The PDK used here is ASAP7 with modified .lib files: the timing, capacitance and power values were changed, while the .lef, .gds and wire RC files are unchanged. All results below are for the modified .lib, and differ from what the original PDK gives.

File: src/rtl/noise_pkg.sv
// Shared constants and word layout for the noise generator core.
// Word: [23]=kind (1 seed / 0 freq), [22]=IMM for freq words.
package noise_pkg;

    localparam int WORD_W   = 24;
    localparam int KIND_BIT = 23;
    localparam int IMM_BIT  = 22;
    localparam int FREQ_FLD = 17;
    localparam int SEED_FLD = 23;

    localparam int FREQ_W   = 17;
    localparam int LFSR_W   = 23;
    localparam int DEF_DIV  = 13000;
    localparam int DEF_SEED = 111111;
    localparam int MIN_DIV  = 2;

    typedef enum logic {
        WK_FREQ = 1'b0,
        WK_SEED = 1'b1
    } word_kind_e;

    typedef struct packed {
        word_kind_e  kind;
        logic        imm;
        logic [21:0] body;
    } cfg_word_t;

endpackage

File: src/rtl/rr_arbiter.sv
// Round-robin arbiter: one-hot grant to first valid at or after rr.
// Ports: sys_clk, sys_rst, valid[N], advance (accept pulse), grant[N].
module rr_arbiter #(
    parameter int N = 2
) (
    input  logic         sys_clk,
    input  logic         sys_rst,
    input  logic [N-1:0] valid,
    input  logic         advance,
    output logic [N-1:0] grant
);

    localparam int PW = (N > 1) ? $clog2(N) : 1;
    localparam logic [PW-1:0] LAST = PW'(N - 1);

    logic [PW-1:0] rr;
    logic [PW-1:0] idx;
    logic [PW-1:0] gidx;
    logic          found;

    function automatic logic [PW-1:0] nxt(input logic [PW-1:0] i);
        return (i == LAST) ? '0 : i + PW'(1);
    endfunction

    // Walk N positions starting at rr, wrapping; first valid wins.
    always_comb begin
        grant = '0;
        gidx  = rr;
        found = 1'b0;
        idx   = rr;
        for (int k = 0; k < N; k++) begin
            if (!found && valid[idx]) begin
                found      = 1'b1;
                gidx       = idx;
                grant[idx] = 1'b1;
            end
            idx = nxt(idx);
        end
    end

    always_ff @(posedge sys_clk or posedge sys_rst) begin
        if (sys_rst) begin
            rr <= '0;
        end else if (advance && found) begin
            rr <= nxt(gidx);
        end
    end

endmodule

File: src/rtl/noise_cfg_sched.sv
// Config scheduler: arbitrates requester words, holds one pending update
// per kind and applies divider/seed on period_tick (IMM freq bypasses).
// Ports: sys_clk, sys_rst, req_valid/req_word/req_ready, period_tick,
// freq_div, seed, seed_load, freq_pend, seed_pend, overwrite_cnt.
module noise_cfg_sched #(
    parameter int N_REQ    = 2,
    parameter int FREQ_W   = noise_pkg::FREQ_W,
    parameter int LFSR_W   = noise_pkg::LFSR_W,
    parameter int DEF_DIV  = noise_pkg::DEF_DIV,
    parameter int DEF_SEED = noise_pkg::DEF_SEED,
    parameter int MIN_DIV  = noise_pkg::MIN_DIV
) (
    input  logic                sys_clk,
    input  logic                sys_rst,
    input  logic [N_REQ-1:0]    req_valid,
    input  logic [N_REQ*24-1:0] req_word,
    output logic [N_REQ-1:0]    req_ready,
    input  logic                period_tick,
    output logic [FREQ_W-1:0]   freq_div,
    output logic [LFSR_W-1:0]   seed,
    output logic                seed_load,
    output logic                freq_pend,
    output logic                seed_pend,
    output logic [7:0]          overwrite_cnt
);

    import noise_pkg::*;

    logic [N_REQ-1:0]    grant;
    logic                accept;
    cfg_word_t           word;
    logic                is_seed;
    logic                is_imm;
    logic [SEED_FLD-1:0] seed_raw;
    logic [FREQ_W-1:0]   freq_raw;
    logic [LFSR_W-1:0]   seed_val;
    logic [FREQ_W-1:0]   freq_val;
    logic [FREQ_W-1:0]   freq_slot;
    logic [LFSR_W-1:0]   seed_slot;
    logic                apply_f;
    logic                apply_s;
    logic                bump;

    rr_arbiter #(
        .N(N_REQ)
    ) u_arb (
        .sys_clk (sys_clk),
        .sys_rst (sys_rst),
        .valid   (req_valid),
        .advance (accept),
        .grant   (grant)
    );

    assign req_ready = grant;
    assign accept    = |grant;

    always_comb begin
        word = '0;
        for (int i = 0; i < N_REQ; i++) begin
            if (grant[i]) begin
                word = cfg_word_t'(req_word[i*WORD_W +: WORD_W]);
            end
        end
    end

    assign is_seed  = (word.kind == WK_SEED);
    assign is_imm   = word.imm;
    assign seed_raw = {word.imm, word.body};
    assign freq_raw = FREQ_W'(word.body[FREQ_FLD-1:0]);

    // Zero seed would lock the LFSR; tiny dividers are clamped up.
    always_comb begin
        if (seed_raw == '0) begin
            seed_val = LFSR_W'(DEF_SEED);
        end else begin
            seed_val = LFSR_W'(seed_raw);
        end
        if (freq_raw < FREQ_W'(MIN_DIV)) begin
            freq_val = FREQ_W'(MIN_DIV);
        end else begin
            freq_val = freq_raw;
        end
    end

    // Only flags set before this cycle are applied by this tick.
    assign apply_f = period_tick & freq_pend;
    assign apply_s = period_tick & seed_pend;

    // A slot drained by this tick is not an overwrite.
    assign bump = accept & (is_seed ? (seed_pend & ~apply_s)
                                    : (~is_imm & freq_pend & ~apply_f));

    always_ff @(posedge sys_clk or posedge sys_rst) begin
        if (sys_rst) begin
            freq_div      <= FREQ_W'(DEF_DIV);
            seed          <= LFSR_W'(DEF_SEED);
            seed_load     <= 1'b0;
            freq_pend     <= 1'b0;
            seed_pend     <= 1'b0;
            freq_slot     <= FREQ_W'(DEF_DIV);
            seed_slot     <= LFSR_W'(DEF_SEED);
            overwrite_cnt <= 8'd0;
        end else begin
            seed_load <= apply_s;
            if (apply_s) begin
                seed      <= seed_slot;
                seed_pend <= 1'b0;
            end
            if (apply_f) begin
                freq_div  <= freq_slot;
                freq_pend <= 1'b0;
            end
            if (accept && is_seed) begin
                seed_slot <= seed_val;
                seed_pend <= 1'b1;
            end
            if (accept && !is_seed) begin
                if (is_imm) begin
                    freq_div  <= freq_val;
                    freq_pend <= 1'b0;
                end else begin
                    freq_slot <= freq_val;
                    freq_pend <= 1'b1;
                end
            end
            if (bump && overwrite_cnt != 8'hFF) begin
                overwrite_cnt <= overwrite_cnt + 8'd1;
            end
        end
    end

endmodule

File: config.mk
export PLATFORM = asap7
export DESIGN_NAME = noise_cfg_sched
export DESIGN_NICKNAME = d
export VERILOG_FILES = /design/src/rtl/noise_pkg.sv /design/src/rtl/rr_arbiter.sv /design/src/rtl/noise_cfg_sched.sv
export SDC_FILE = /design/constraint.sdc
export NUM_CORES = 1
export LEC_CHECK = 0
export ABC_AREA = 1
export BUFFER_PORTS_ARGS = -buffer_cell BUFx4_ASAP7_75t_R
export CAP_MARGIN = 5
export CORE_ASPECT_RATIO = 0.9
export CORE_MARGIN = 1
export CORE_UTILIZATION = 45
export CORNER = TC
export DETAILED_ROUTE_END_ITERATION = 6
export GPL_TIMING_DRIVEN = 0
export HOLD_SLACK_MARGIN = 10.0
export MAX_ROUTING_LAYER = M5
export PLACE_DENSITY = 0.68
export REMOVE_ABC_BUFFERS = 1
export SYNTH_ARGS = -nofsm -noshare
export SYNTH_HDL_FRONTEND = slang
export SYNTH_SLANG_ARGS = --single-unit
export TC_NLDM_LIB_FILES = /design/modified/asap7sc7p5t_AO_RVT_TT_nldm_211120.lib /design/modified/asap7sc7p5t_INVBUF_RVT_TT_nldm_220122.lib /design/modified/asap7sc7p5t_OA_RVT_TT_nldm_211120.lib /design/modified/asap7sc7p5t_SIMPLE_RVT_TT_nldm_211120.lib /design/modified/asap7sc7p5t_SEQ_RVT_TT_nldm_220123.lib
export TNS_END_PERCENT = 30
File: constraint.sdc
# times in ps, capacitances in fF
create_clock -name sys_clk -period 1920 [get_ports sys_clk]
set_clock_uncertainty 15 [all_clocks]
set_input_delay 192 -clock sys_clk [delete_from_list [all_inputs] [get_ports sys_clk]]
set_output_delay 192 -clock sys_clk [all_outputs]
set_load 0.5 [all_outputs]
File: asap7_excerpts/config.mk
# Excerpt of asap7/config.mk
# A value set with ?= is a default, which the design's own settings replace.
export DONT_USE_CELLS          = *x1p*_ASAP7* *xp*_ASAP7*
export DONT_USE_CELLS          += SDF* ICG*
export IO_PLACER_H             ?= M4
export IO_PLACER_V             ?= M5
export MIN_ROUTING_LAYER       ?= M2
export MIN_CLK_ROUTING_LAYER   ?= M4
export MAX_ROUTING_LAYER       ?= M7
File: asap7_excerpts/tech.lef
# Excerpt of asap7/lef/asap7_tech_1x_201209.lef
LAYER M1
  TYPE ROUTING ;
  DIRECTION VERTICAL ;
  PITCH 0.036 ;
  WIDTH 0.018 ;
END M1
LAYER M2
  TYPE ROUTING ;
  DIRECTION HORIZONTAL ;
  WIDTH 0.018 ;
  PITCH 0.045 0.036 ;
END M2
LAYER M3
  TYPE ROUTING ;
  DIRECTION VERTICAL ;
  PITCH 0.036 ;
  WIDTH 0.018 ;
END M3
LAYER M4
  TYPE ROUTING ;
  DIRECTION HORIZONTAL ;
  PITCH 0.048 ;
  WIDTH 0.024 ;
END M4
LAYER M5
  TYPE ROUTING ;
  DIRECTION VERTICAL ;
  PITCH 0.048 ;
  WIDTH 0.024 ;
END M5
LAYER M6
  TYPE ROUTING ;
  DIRECTION HORIZONTAL ;
  PITCH 0.064 ;
  WIDTH 0.032 ;
END M6
LAYER M7
  TYPE ROUTING ;
  DIRECTION VERTICAL ;
  PITCH 0.064 ;
  WIDTH 0.032 ;
  TYPE ROUTING ;
  DIRECTION VERTICAL ;
END M7
# Excerpt of asap7/lef/asap7sc7p5t_28_R_1x_220121a.lef
SITE asap7sc7p5t
  CLASS CORE ;
  SIZE 0.054 BY 0.270 ;
END asap7sc7p5t
File: asap7_excerpts/setRC.tcl
# Excerpt of asap7/setRC.tcl
# kohm/um and fF/um, for estimates until the routed wires are extracted.
set_layer_rc -layer M2 -resistance 4.62311E-02 -capacitance 1.84542E-01
set_layer_rc -layer M3 -resistance 3.63251E-02 -capacitance 1.53955E-01
set_layer_rc -layer M4 -resistance 2.03083E-02 -capacitance 1.89434E-01
set_layer_rc -layer M5 -resistance 1.93005E-02 -capacitance 1.71593E-01
set_layer_rc -layer M6 -resistance 1.18619E-02 -capacitance 1.76146E-01
set_layer_rc -layer M7 -resistance 1.25311E-02 -capacitance 1.47030E-01
set_wire_rc -signal -resistance 3.23151E-02 -capacitance 1.73323E-01
set_wire_rc -clock -resistance 5.13971E-02 -capacitance 1.44549E-01
File: asap7_excerpts/modified/cells.lib
/* modified .lib (not the original values) */
/* An excerpt, not the whole library; the values are the modified ones that the flow read. It holds,
   for a selection of cell families, the type with the most instances after synthesis of the first
   run. Some cells of the worst setup path after synthesis of the first run are included. Delay
   tables are given for some arcs of that path, cut to the rows and columns near its slews and
   loads. Further tables are examples, with their first few index points only. Units and nominal
   conditions, the same in each file, are given once. Everything else is left out. */
/* /design/modified/asap7sc7p5t_AO_RVT_TT_nldm_211120.lib (modified) */
library (asap7sc7p5t_AO_RVT_TT_nldm_211120) {
  delay_model : table_lookup;
  capacitive_load_unit (1,ff);
  leakage_power_unit : "1pW";
  time_unit : "1ps";
  voltage_unit : "1V";
  nom_voltage : 0.7;
  lu_table_template (delay_template_7x7_x1) {
    variable_1 : input_net_transition;
    variable_2 : total_output_net_capacitance;
  }
  power_lut_template (power_template_7x7_x1) {
    variable_1 : input_transition_time;
    variable_2 : total_output_net_capacitance;
  }
  cell (AO21x1_ASAP7_75t_R) {
    area : 0.08748;
    leakage_power () {
      value : 155.306;
    }
    pin (Y) {
      direction : output;
      function : "(A1 * A2) + (B)";
      timing () {
        related_pin : "A1";
        timing_sense : positive_unate;
        timing_type : combinational;
        cell_rise (delay_template_7x7_x1) {
          index_1 ("5, 10");
          index_2 ("0.72, 1.44, 2.88");
          values ( \
            "16.8285, 20.1315, 26.1334", \
            "17.9467, 21.2481, 27.2445" \
          );
        }
      }
      internal_power () {
        related_pin : "B";
        when : "(!A1 * !A2)";
        rise_power (power_template_7x7_x1) {
          index_1 ("5, 10, 20");
          index_2 ("0.72, 1.44, 2.88");
          values ( \
            "0.123308, 0.128254, 0.132303", \
            "0.118233, 0.122899, 0.127097", \
            "0.11326, 0.117193, 0.12249" \
          );
        }
      }
    }
    pin (A1) {
      direction : input;
      capacitance : 0.567145;
    }
    pin (A2) {
      direction : input;
      capacitance : 0.58142;
    }
    pin (B) {
      direction : input;
      capacitance : 0.582152;
    }
  }
}
/* /design/modified/asap7sc7p5t_INVBUF_RVT_TT_nldm_220122.lib (modified) */
library (asap7sc7p5t_INVBUF_RVT_TT_nldm_211120) {
  lu_table_template (delay_template_7x7_x1) {
    variable_1 : input_net_transition;
    variable_2 : total_output_net_capacitance;
  }
  cell (BUFx12f_ASAP7_75t_R) {
    area : 0.26244;
    pin (Y) {
      direction : output;
      function : "A";
      timing () {
        related_pin : "A";
        timing_sense : positive_unate;
        timing_type : combinational;
        cell_rise (delay_template_7x7_x1) {
          index_1 ("10, 20");
          index_2 ("5.76, 11.52");
          values ( \
            "24.0846, 27.7567", \
            "28.6755, 32.33" \
          );
        }
      }
    }
    pin (A) {
      direction : input;
      capacitance : 1.96802;
    }
  }
  cell (BUFx2_ASAP7_75t_R) {
    area : 0.0729;
    leakage_power () {
      value : 166.44;
    }
    pin (Y) {
      direction : output;
      function : "A";
    }
    pin (A) {
      direction : input;
      capacitance : 0.448794;
    }
  }
  cell (BUFx6f_ASAP7_75t_R) {
    area : 0.1458;
    pin (Y) {
      direction : output;
      function : "A";
      timing () {
        related_pin : "A";
        timing_sense : positive_unate;
        timing_type : combinational;
        cell_fall (delay_template_7x7_x1) {
          index_1 ("5, 10");
          index_2 ("5.76, 11.52");
          values ( \
            "25.7081, 31.047", \
            "28.3094, 33.6591" \
          );
        }
      }
    }
    pin (A) {
      direction : input;
      capacitance : 1.01041;
    }
  }
  cell (INVx1_ASAP7_75t_R) {
    area : 0.04374;
    leakage_power () {
      value : 54.7399;
    }
    pin (Y) {
      direction : output;
      function : "!A";
      timing () {
        related_pin : "A";
        timing_sense : negative_unate;
        timing_type : combinational;
        cell_rise (delay_template_7x7_x1) {
          index_1 ("5, 10, 20");
          index_2 ("0.72, 1.44");
          values ( \
            "8.84115, 12.5968", \
            "11.1352, 14.8684", \
            "14.8393, 19.5438" \
          );
        }
      }
    }
    pin (A) {
      direction : input;
      capacitance : 0.613729;
    }
  }
}
/* /design/modified/asap7sc7p5t_OA_RVT_TT_nldm_211120.lib (modified) */
library (asap7sc7p5t_OA_RVT_TT_nldm_211120) {
  lu_table_template (delay_template_7x7_x1) {
    variable_1 : input_net_transition;
    variable_2 : total_output_net_capacitance;
  }
  cell (OAI21x1_ASAP7_75t_R) {
    area : 0.11664;
    leakage_power () {
      value : 112.068;
    }
    pin (Y) {
      direction : output;
      function : "(!A1 * !A2) + (!B)";
      timing () {
        related_pin : "A1";
        timing_sense : negative_unate;
        timing_type : combinational;
        cell_rise (delay_template_7x7_x1) {
          index_1 ("5, 10");
          index_2 ("0.72, 1.44");
          values ( \
            "9.81502, 12.5223", \
            "11.2562, 13.9907" \
          );
        }
      }
    }
    pin (A1) {
      direction : input;
      capacitance : 1.21252;
    }
    pin (A2) {
      direction : input;
      capacitance : 1.03822;
    }
    pin (B) {
      direction : input;
      capacitance : 1.36325;
    }
  }
}
/* /design/modified/asap7sc7p5t_SIMPLE_RVT_TT_nldm_211120.lib (modified) */
library (asap7sc7p5t_SIMPLE_RVT_TT_nldm_211120) {
  lu_table_template (delay_template_7x7_x1) {
    variable_1 : input_net_transition;
    variable_2 : total_output_net_capacitance;
  }
  power_lut_template (power_template_7x7_x1) {
    variable_1 : input_transition_time;
    variable_2 : total_output_net_capacitance;
  }
  cell (AND2x2_ASAP7_75t_R) {
    area : 0.08748;
    leakage_power () {
      value : 140.799;
    }
    pin (Y) {
      direction : output;
      function : "(A * B)";
    }
    pin (A) {
      direction : input;
      capacitance : 0.468826;
    }
    pin (B) {
      direction : input;
      capacitance : 0.510532;
    }
  }
  cell (AND2x4_ASAP7_75t_R) {
    area : 0.1458;
    pin (Y) {
      direction : output;
      function : "(A * B)";
      timing () {
        related_pin : "B";
        timing_sense : positive_unate;
        timing_type : combinational;
        cell_rise (delay_template_7x7_x1) {
          index_1 ("20, 40");
          index_2 ("2.88, 5.76");
          values ( \
            "24.546, 28.2956", \
            "29.6862, 33.5298" \
          );
        }
      }
    }
    pin (A) {
      direction : input;
      capacitance : 0.992135;
    }
    pin (B) {
      direction : input;
      capacitance : 0.956824;
    }
  }
  cell (NAND2x1_ASAP7_75t_R) {
    area : 0.08748;
    leakage_power () {
      value : 118.606;
    }
    pin (Y) {
      direction : output;
      function : "(!A) + (!B)";
    }
    pin (A) {
      direction : input;
      capacitance : 1.02979;
    }
    pin (B) {
      direction : input;
      capacitance : 1.02994;
    }
  }
  cell (NAND2x2_ASAP7_75t_R) {
    area : 0.1458;
    pin (Y) {
      direction : output;
      function : "(!A) + (!B)";
      timing () {
        related_pin : "B";
        timing_sense : negative_unate;
        timing_type : combinational;
        cell_rise (delay_template_7x7_x1) {
          index_1 ("20, 40");
          index_2 ("2.88, 5.76, 11.52");
          values ( \
            "16.5809, 22.3454, 33.6611", \
            "22.1935, 29.4805, 41.1716" \
          );
        }
      }
    }
    pin (A) {
      direction : input;
      capacitance : 1.99893;
    }
    pin (B) {
      direction : input;
      capacitance : 2.1211;
    }
  }
  cell (NOR2x1_ASAP7_75t_R) {
    area : 0.08748;
    leakage_power () {
      value : 77.139;
    }
    pin (Y) {
      direction : output;
      function : "(!A * !B)";
      timing () {
        related_pin : "A";
        timing_sense : negative_unate;
        timing_type : combinational;
        cell_rise (delay_template_7x7_x1) {
          index_1 ("5, 10");
          index_2 ("0.72, 1.44");
          values ( \
            "9.68598, 12.614", \
            "11.2552, 14.2064" \
          );
        }
      }
      internal_power () {
        related_pin : "B";
        rise_power (power_template_7x7_x1) {
          index_1 ("5, 10");
          index_2 ("0.72, 1.44");
          values ( \
            "0.323875, 0.330222", \
            "0.313607, 0.323374" \
          );
        }
      }
    }
    pin (A) {
      direction : input;
      capacitance : 0.771047;
    }
    pin (B) {
      direction : input;
      capacitance : 0.783229;
    }
  }
  cell (OR3x1_ASAP7_75t_R) {
    area : 0.08748;
    leakage_power () {
      value : 113.604;
    }
    pin (Y) {
      direction : output;
      function : "(A) + (B) + (C)";
      timing () {
        related_pin : "A";
        timing_sense : positive_unate;
        timing_type : combinational;
        cell_rise (delay_template_7x7_x1) {
          index_1 ("5, 10");
          index_2 ("0.72, 1.44, 2.88");
          values ( \
            "15.9656, 19.638, 26.6168", \
            "17.9765, 21.6419, 28.6318" \
          );
        }
      }
    }
    pin (A) {
      direction : input;
      capacitance : 0.697981;
    }
    pin (B) {
      direction : input;
      capacitance : 0.652613;
    }
    pin (C) {
      direction : input;
      capacitance : 0.652951;
    }
  }
  cell (TIEHIx1_ASAP7_75t_R) {
    area : 0.04374;
    leakage_power () {
      value : 1.00836;
    }
    pin (H) {
      direction : output;
      function : "1";
    }
  }
  cell (XOR2x2_ASAP7_75t_R) {
    area : 0.16038;
    leakage_power () {
      value : 169.899;
    }
    pin (Y) {
      direction : output;
      function : "(A * !B) + (!A * B)";
      timing () {
        related_pin : "A";
        timing_sense : positive_unate;
        timing_type : combinational;
        when : "!B";
        cell_rise (delay_template_7x7_x1) {
          index_1 ("5, 10");
          index_2 ("1.44, 2.88");
          values ( \
            "31.5803, 36.9362", \
            "33.2341, 38.5863" \
          );
        }
      }
    }
    pin (A) {
      direction : input;
      capacitance : 0.920837;
    }
    pin (B) {
      direction : input;
      capacitance : 0.972031;
    }
  }
}
/* /design/modified/asap7sc7p5t_SEQ_RVT_TT_nldm_220123.lib (modified) */
library (asap7sc7p5t_SEQ_RVT_TT_nldm_220123) {
  lu_table_template (delay_template_7x7) {
    variable_1 : input_net_transition;
    variable_2 : total_output_net_capacitance;
  }
  power_lut_template (passive_power_template_7x1) {
    variable_1 : input_transition_time;
  }
  cell (DFFASRHQNx1_ASAP7_75t_R) {
    area : 0.37908;
    leakage_power () {
      value : 233.73;
    }
    pin (QN) {
      direction : output;
      function : "IQN";
      timing () {
        related_pin : "CLK";
        timing_sense : non_unate;
        timing_type : rising_edge;
        cell_rise (delay_template_7x7) {
          index_1 ("5, 10");
          index_2 ("0.72, 1.44, 2.88");
          values ( \
            "52.8246, 58.1668, 66.9516", \
            "54.601, 59.9415, 68.7323" \
          );
        }
      }
    }
    pin (CLK) {
      direction : input;
      capacitance : 0.541592;
      internal_power () {
        when : "(!D * !RESETN * !SETN * !QN)";
        rise_power (passive_power_template_7x1) {
          index_1 ("5, 10, 20");
          values ( \
            "0.312406, 0.309006, 0.303297" \
          );
        }
      }
    }
    pin (D) {
      direction : input;
      capacitance : 0.657164;
    }
    pin (RESETN) {
      direction : input;
      capacitance : 0.865554;
    }
    pin (SETN) {
      direction : input;
      capacitance : 1.26296;
    }
    ff (IQN,IQNN) {
      clear : "!SETN";
      clocked_on : "CLK";
      next_state : "!D";
      preset : "!RESETN";
    }
  }
}
# results with the modified .lib
# The excerpt's cells in the synthesized netlist of the first run
[synth_cell_usage]
columns = ["lib_cell", "count", "area_um2"]
rows = [
  ["NOR2x1", 140, 12.247],
  ["INVx1", 112, 4.899],
  ["DFFASRHQNx1", 92, 34.875],
  ["AO21x1", 64, 5.599],
  ["NAND2x1", 40, 3.499],
  ["OAI21x1", 23, 2.683],
  ["BUFx2", 10, 0.729],
  ["AND2x2", 9, 0.787],
  ["BUFx6f", 7, 1.021],
  ["XOR2x2", 5, 0.802],
  ["BUFx12f", 4, 1.050],
  ["OR3x1", 2, 0.175],
  ["AND2x4", 1, 0.146],
  ["NAND2x2", 1, 0.146],
  ["TIEHIx1", 1, 0.044],
  ["other types (13)", 68, 7.786],
  ["total", 579, 76.487],
]

# Cell delays on the worst setup path before layout of the first run
# Ideal clock, no wire load.
[synth_launch]
path_kind = "in2out"
input_arrival_ps = 192.0
[synth_path_arcs]
columns = ["lib_cell", "arc", "edges", "input_transition_ps", "fanout", "output_load_fF", "arc_delay_ps", "out_arrival_ps"]
rows = [
  ["BUFx6f", "A to Y", "fall to fall", 0.0, 9, 9.30, 26.4, 218.4],
  ["NAND2x2", "B to Y", "fall to rise", 21.6, 4, 3.92, 19.2, 237.5],
  ["AND2x4", "B to Y", "rise to rise", 24.5, 1, 1.97, 24.5, 262.1],
  ["BUFx12f", "A to Y", "rise to rise", 10.5, 8, 5.82, 24.3, 286.4],
]
[synth_path_end]
arrival_time_ps = 286.4
required_time_ps = 1713.0
slack_ps = 1426.6

# results with the modified .lib
==> results of run 1 <==
[synth_stat cells]
| master | instances | area share [%] |
|---|---|---|
| NAND3x1 | 1 | 0.21 |
| OA211x2 | 1 | 0.15 |
| OA21x2 | 16 | 2.1 |
| AO21x1 | 64 | 7.3 |
| XOR2x2 | 5 | 1.0 |
| OAI21x1 | 23 | 3.5 |
| INVx4 | 2 | 0.23 |
| AOI21x1 | 13 | 2.0 |
| AND3x1 | 2 | 0.23 |
| BUFx6f | 7 | 1.3 |
| INVx3 | 2 | 0.19 |
| BUFx12f | 4 | 1.4 |
| TIEHIx1 | 1 | 0.057 |
| NOR2x2 | 5 | 0.95 |
| BUFx3 | 5 | 0.57 |
| AND2x2 | 9 | 1.0 |
| NAND2x2 | 1 | 0.19 |
| AOI211x1 | 5 | 1.1 |
| BUFx2 | 10 | 0.95 |
| DFFASRHQNx1 | 92 | 46 |
| XNOR2x2 | 1 | 0.21 |
| AOI22x1 | 3 | 0.57 |
| AND2x4 | 1 | 0.19 |
| NAND2x1 | 40 | 4.6 |
| NOR2x1 | 140 | 16 |
| INVx1 | 112 | 6.4 |
| AO21x2 | 12 | 1.6 |
| OR3x1 | 2 | 0.23 |
[kinds of logic (layout without fill, tap and decap cells)]
group                  Yosys count  after routing
flip-flops                      92             92
buffers and inverters          142            241
XOR/XNOR                         6              6
other                            1             92
AND/OR/NAND/NOR                201            201
AO/OA/AOI/OAI                  137            137
[per-layer routing]
layer	vias up	global-route usage (%)	share of wire, %
M1	2026	-	-
M2	2824	19.0	40
M3	260	15.9	47
M4	79	2.09	7.3
M5	0	3.46	5.0
M6	0	-	0
M7	-	-	0
[power breakdown]
group	switching (µW)	internal (µW)
clock network	19.6	31.4
logic	34.1	59.6
registers	7.67	78.3
total	61.3	169
[through the flow]
step | instance area, µm² | setup WS (ps) | hold WS [ps]
after global routing | 93.8 | 1256 | 42.3
after global placement | 90.6 | 945 | 42.0
after CTS | 93.8 | 1267 | 41.4
final | 93.8 | 1266 | 40.7
after detailed placement | 91.9 | 1255 | 43.2
after floorplan | 77.2 | 1113 | 40.4
[final timing paths]
path	startpoint	to	slack (ps)
worst max-delay path	req_valid[1]	req_ready[0]	1266
worst min-delay path	overwrite_cnt[7]	overwrite_cnt[7]	41
worst max register to register	u_arb.rr	freq_div[1]	1377
worst min register to register	overwrite_cnt[7]	overwrite_cnt[7]	41
max in group asynchronous	sys_rst	freq_div[13]	1636
min in group asynchronous	sys_rst	seed[19]	116
[placed cells by master, fill, tap and decap left out]
master and count:
NAND2x1 40, NAND3x1 1, DFFASRHQNx1 92, AO21x2 12, BUFx5 4, OR3x1 2, INVx2 2, XOR2x2 5
OA21x2 16, BUFx4 114, NAND2x2 1, INVx3 2, XNOR2x2 1, NOR2x1 140, INVx4 4, AND3x1 2
AOI22x1 3, TIEHIx1 92, AND2x4 1, AND2x2 9, AO21x1 64, INVx1 109, BUFx10 2, NOR2x2 5
BUFx16f 4, OAI21x1 23, AOI21x1 13, OA211x2 1, AOI211x1 5
[flip-flops by register name (all words and copies together), names as in the netlist]
name / flops
freq_pend: 1
freq_slot: 17
freq_div: 17
seed: 23
seed_pend: 1
seed_slot: 23
overwrite_cnt: 8
u_arb.rr: 1
seed_load: 1
[final cells by class]
cell class                      count  area (µm²)
Fill cell                         926        72.8
Sequential cell                    92        34.9
Multi-Input combinational cell    344        33.1
Timing Repair Buffer              109        12.0
Inverter                          116        5.29
Tie cell                           92        4.02
Tap cell                           90        2.62
Clock buffer                       15        1.79
Clock inverter                      1      0.0875
==> metrics, run 1 <==
Syn Inst Count=about 580; Setup violations, final=0; CP max stage cell=OAI21x1; CP bufs+invs=4; maximum vdd drop=about 0.57 mV; vias in the first global route=between 4000 and 5000; vias per cell=about 6.0; Relative slew margins=about 28%; WP data arrival=447 ps; IO Count=106; GPL Wtd Cong=around 0.57; Row Count=45; WHS Path Cells=1; sequential fraction of the synthesis area=a little under half; post-synthesis compound-gate area fraction=between 10% and 20%; first-pass GRT wire length=between 2000 and 2500 µm; Largest stage delay, worst path=93 ps; Critical Path Fanout Max=21; most used cell, CP=BUFx4; crit start category=input pin; Slew Viols, Final=0; setup TNS=0 ps; Tcrit/Tclk final=between 30% and 40%; vias=between 5000 and 6000; critical path type=in -> out; Non-Filler Instances=859; Total Die Area=226 µm²; CTS Buffer Depth=2; M4 routed WL=between 100 and 150 µm; number of synthesized register bits=92; CP cell instances=BUFx4, INVx4, OAI21x1, INVx3, BUFx4; DR WL/cell=approximately 1.7 µm; mapped cell area=76.5 µm²; Root Driver=BUFx4; synth-to-layout area growth=22.6%; Min-Delay Path Class=reg -> reg; Routed Wire Length=~1500 µm; Initial Util=45.9%; DR pass1 iterations=4; main combinational cell family by area after synthesis=simple AND/OR/NAND/NOR gates; core area=about 170 µm²; global route overflow=0; RSZ-0062 raised after global routing=false; status=completed; CP Capture Type=output pin; Mean Syn Cell Area=roughly 0.13 µm²; post-synthesis adder-cell area fraction=0%; Ant. Diodes=0; final critical-path required period=between 600 and 700 ps; YS warnings=1; distinct cell type count after synthesis=28; DRT iter0 DRCs=a little under 100; die width=roughly 16 µm; CTS resizes=0; Net count, final=between 800 and 900; P_leak=between 0.06 and 0.07 µW; Tightest Pin Transition=between 200 and 250 ps; Crit path max-delay family=buffers and inverters; largest net degree at the start of global routing=37; total power=~230 µW; Clk Latency, worst-skew pair=approximately 95 ps; final hold viol count=0; Util after Layout=between 50 and 60%; DRC viols=0; worst reg2reg path depth=7; setup bufs post-CTS=0; clk slew on worst S/H paths=a little under 40 ps; fraction of layout cells with a size suffix above 1=23.8%; total track usage=a little over a tenth; CP Depth=5; Req. time, crit path=roughly 1700 ps; PwrDens=about 2500 nW/µm²; Post-DP HPWL=~1100 µm; hold_buf cts=0; PortBufs=about 110; Max Cap Viol=0; simple-gate share of the synthesized area=23.6%; clock tree sinks=92; fmax=between 1.5 and 2 GHz; Die Height=14.4 µm; DRT M2 WL=between 500 and 600 µm; Inst Count DP=843; M3 routed WL=699 µm; htree depth=3; TritonCTS clock tree=built; XOR/XNOR share of the synthesized area=between 1 and 1.5%; post-route antenna net violation count=0; total CTS buffers=9
Power figures use the tool's default switching activity.
==> run 2: changes to the inputs <==
--- a/config.mk
+++ b/config.mk
@@ -16,7 +16,7 @@
 export GPL_TIMING_DRIVEN = 0
 export HOLD_SLACK_MARGIN = 10.0
 export MAX_ROUTING_LAYER = M5
-export PLACE_DENSITY = 0.68
+export PLACE_DENSITY = 0.7
 export REMOVE_ABC_BUFFERS = 1
 export SYNTH_ARGS = -nofsm -noshare
 export SYNTH_HDL_FRONTEND = slang
==> constraint.sdc (replaced) <==
# times in ps, capacitances in fF
create_clock -name sys_clk -period 580 [get_ports sys_clk]
set_clock_uncertainty 15 [all_clocks]
set_input_delay 58 -clock sys_clk [delete_from_list [all_inputs] [get_ports sys_clk]]
set_output_delay 58 -clock sys_clk [all_outputs]
set_load 0.5 [all_outputs]
# results with the modified .lib
==> run 2 against run 1 <==
Global-route usage grew 0.097 points. Count of clock-buffer cells in the layout down 4. Die area unchanged. Clock power rose to 3.0 times the previous value. Setup slack got worse by 1200 ps. Combinational power rose to 3.4 times the previous value. Register-to-register slack lost 1300 ps. Worst hold slack got worse by 25 ps. Largest cell class unchanged.
==> metrics, run 2 (synthesis results as in run 1) <==
Ant. Diodes=0; Net count, final=around 840; vias=5310; Max Cap Viol=0; CTS resizes=0; maximum vdd drop=~2.8 mV; Slew Viols, Final=0; Util after Layout=57.1%; Total Die Area=~230 µm²; crit start category=register; worst reg2reg path depth=7; setup TNS=0 ps; clk slew on worst S/H paths=roughly 41 ps; Post-DP HPWL=roughly 1100 µm; Req. time, crit path=approximately 640 ps; CTS Buffer Depth=2; FF-to-FF setup slack=around 40 ps; DR WL/cell=approximately 1.7 µm; P_int=541 µW; worst r2r src=u_arb.rr; WP data arrival=602 ps; sequential cell area=between 30 and 40 µm²; hold_buf cts=17; critical path type=reg -> reg; first-pass GRT wire length=2450 µm; RSZ-0062 raised after global routing=false; Comb pwr share=42.0%; clock tree sinks=just over 90; fillers=just under 900; leading cell types in the layout, fill and taps excluded=140 x NOR2x1, 114 x BUFx4, 109 x INVx1; fraction of layout cells with a size suffix above 1=25.4%; final critical-path required period=between 500 and 600 ps; TritonCTS clock tree=built; top flop regs=seed: 23 flops, seed_slot: 23 flops; htree depth=3; Non-Filler Instances=about 900; total track usage=between 10% and 20%; post-route antenna net violation count=0; Relative slew margins=26.9%; global route overflow=0; Hold Crit Endpoint=freq_slot[2]; area of the multi-input gates=approximately 33 µm²; status=completed; Row Count=45; DRT iter0 DRCs=about 120; core area=roughly 170 µm²; PwrDens=7890 nW/µm²; post-route setup slack=approximately 40 ps; largest net degree at the start of global routing=35; Initial Util=45.9%; Tightest Pin Transition=~230 ps; min-delay src=req_word[26]; Min-Delay Path Class=in -> reg; DR pass1 iterations=4; fmax=between 1.5 and 2 GHz; CP Capture Type=register; DRC viols=0; setup bufs post-CTS=0; Hold Slack=around 16 ps; GPL Wtd Cong=between 0.5 and 0.6; Net Sw Power=roughly 210 µW; PortBufs=105; Reg power frac=about 38%; Clk Latency, worst-skew pair=between 90 and 100 ps; Setup violations, final=0; die width=15.7 µm; Routed Wire Length=1490 µm; most common cell after layout, fill and taps aside=NOR2x1; pre-CTS WS=about 46 ps; IO Count=106; FF-to-FF End=freq_div[1]; Tcrit/Tclk final=93.2%; Critical Path Fanout Max=34; Switching Share=27.9%; final hold viol count=0; vias in the first global route=5081; Inst Count DP=~840; P_leak=between 0.06 and 0.07 µW; total CTS buffers=9; Die Height=between 10 and 15 µm; clock share of power=between 20% and 30%; synth-to-layout area growth=24.4%; vias per cell=between 6 and 7; WHS Path Cells=5; Root Driver=BUFx4
run 2: worst max-delay path by stage:
stage	from	end	cells after the start
finish	u_arb.rr	freq_div[1]	7
global route	u_arb.rr	freq_div[0]	7
CTS	u_arb.rr	freq_div[1]	7
detailed placement	u_arb.rr	freq_div[0]	7
global placement	sys_rst	freq_div[6]	2
floorplan	sys_rst	freq_div[12]	1
run 2: power groups by stage:
stage / Sequential (µW) / Combinational [µW] / Clock (µW)
3_5_place_dp: 292 / 312 / 0
5_1_grt: 287 / 330 / 158
2_1_floorplan: 290 / 186 / 0
4_1_cts: 285 / 317 / 153
3_3_place_gp: 293 / 304 / 0
6_report: 284 / 316 / 151
run 2: cell type report:
type	count	share of cell area [%]
Multi-Input combinational cell	344	34.8
Tie cell	92	4.23
Clock buffer	11	1.39
Inverter	116	5.56
Tap cell	90	2.76
Sequential cell	92	36.6
Clock inverter	4	0.368
Timing Repair Buffer	127	14.2
run 2: per-stage QoR:
step	cell area (µm²)	total power, µW
2_1_floorplan	77.2	476
3_3_place_gp	90.6	597
3_5_place_dp	92.2	603
4_1_cts	95.2	755
5_1_grt	95.2	775
6_report	95.2	751
run 2: routing by layer:
metal | track usage (%) | up-vias | routed length [µm]
M4 | 1.96 | 73 | 131
M3 | 15.9 | 292 | 699
M6 | - | 0 | 0
M1 | - | 2061 | -
M7 | - | - | 0
M5 | 3.23 | 0 | 71
M2 | 19.8 | 2884 | 592
run 2: critical path, cell delays in order (launching register included):
cell and delay, ps:
DFFASRHQNx1 113, OAI21x1 118, INVx3 40, AOI22x1 64
NOR2x2 94, NOR2x1 41, AOI21x1 19, OAI21x1 10
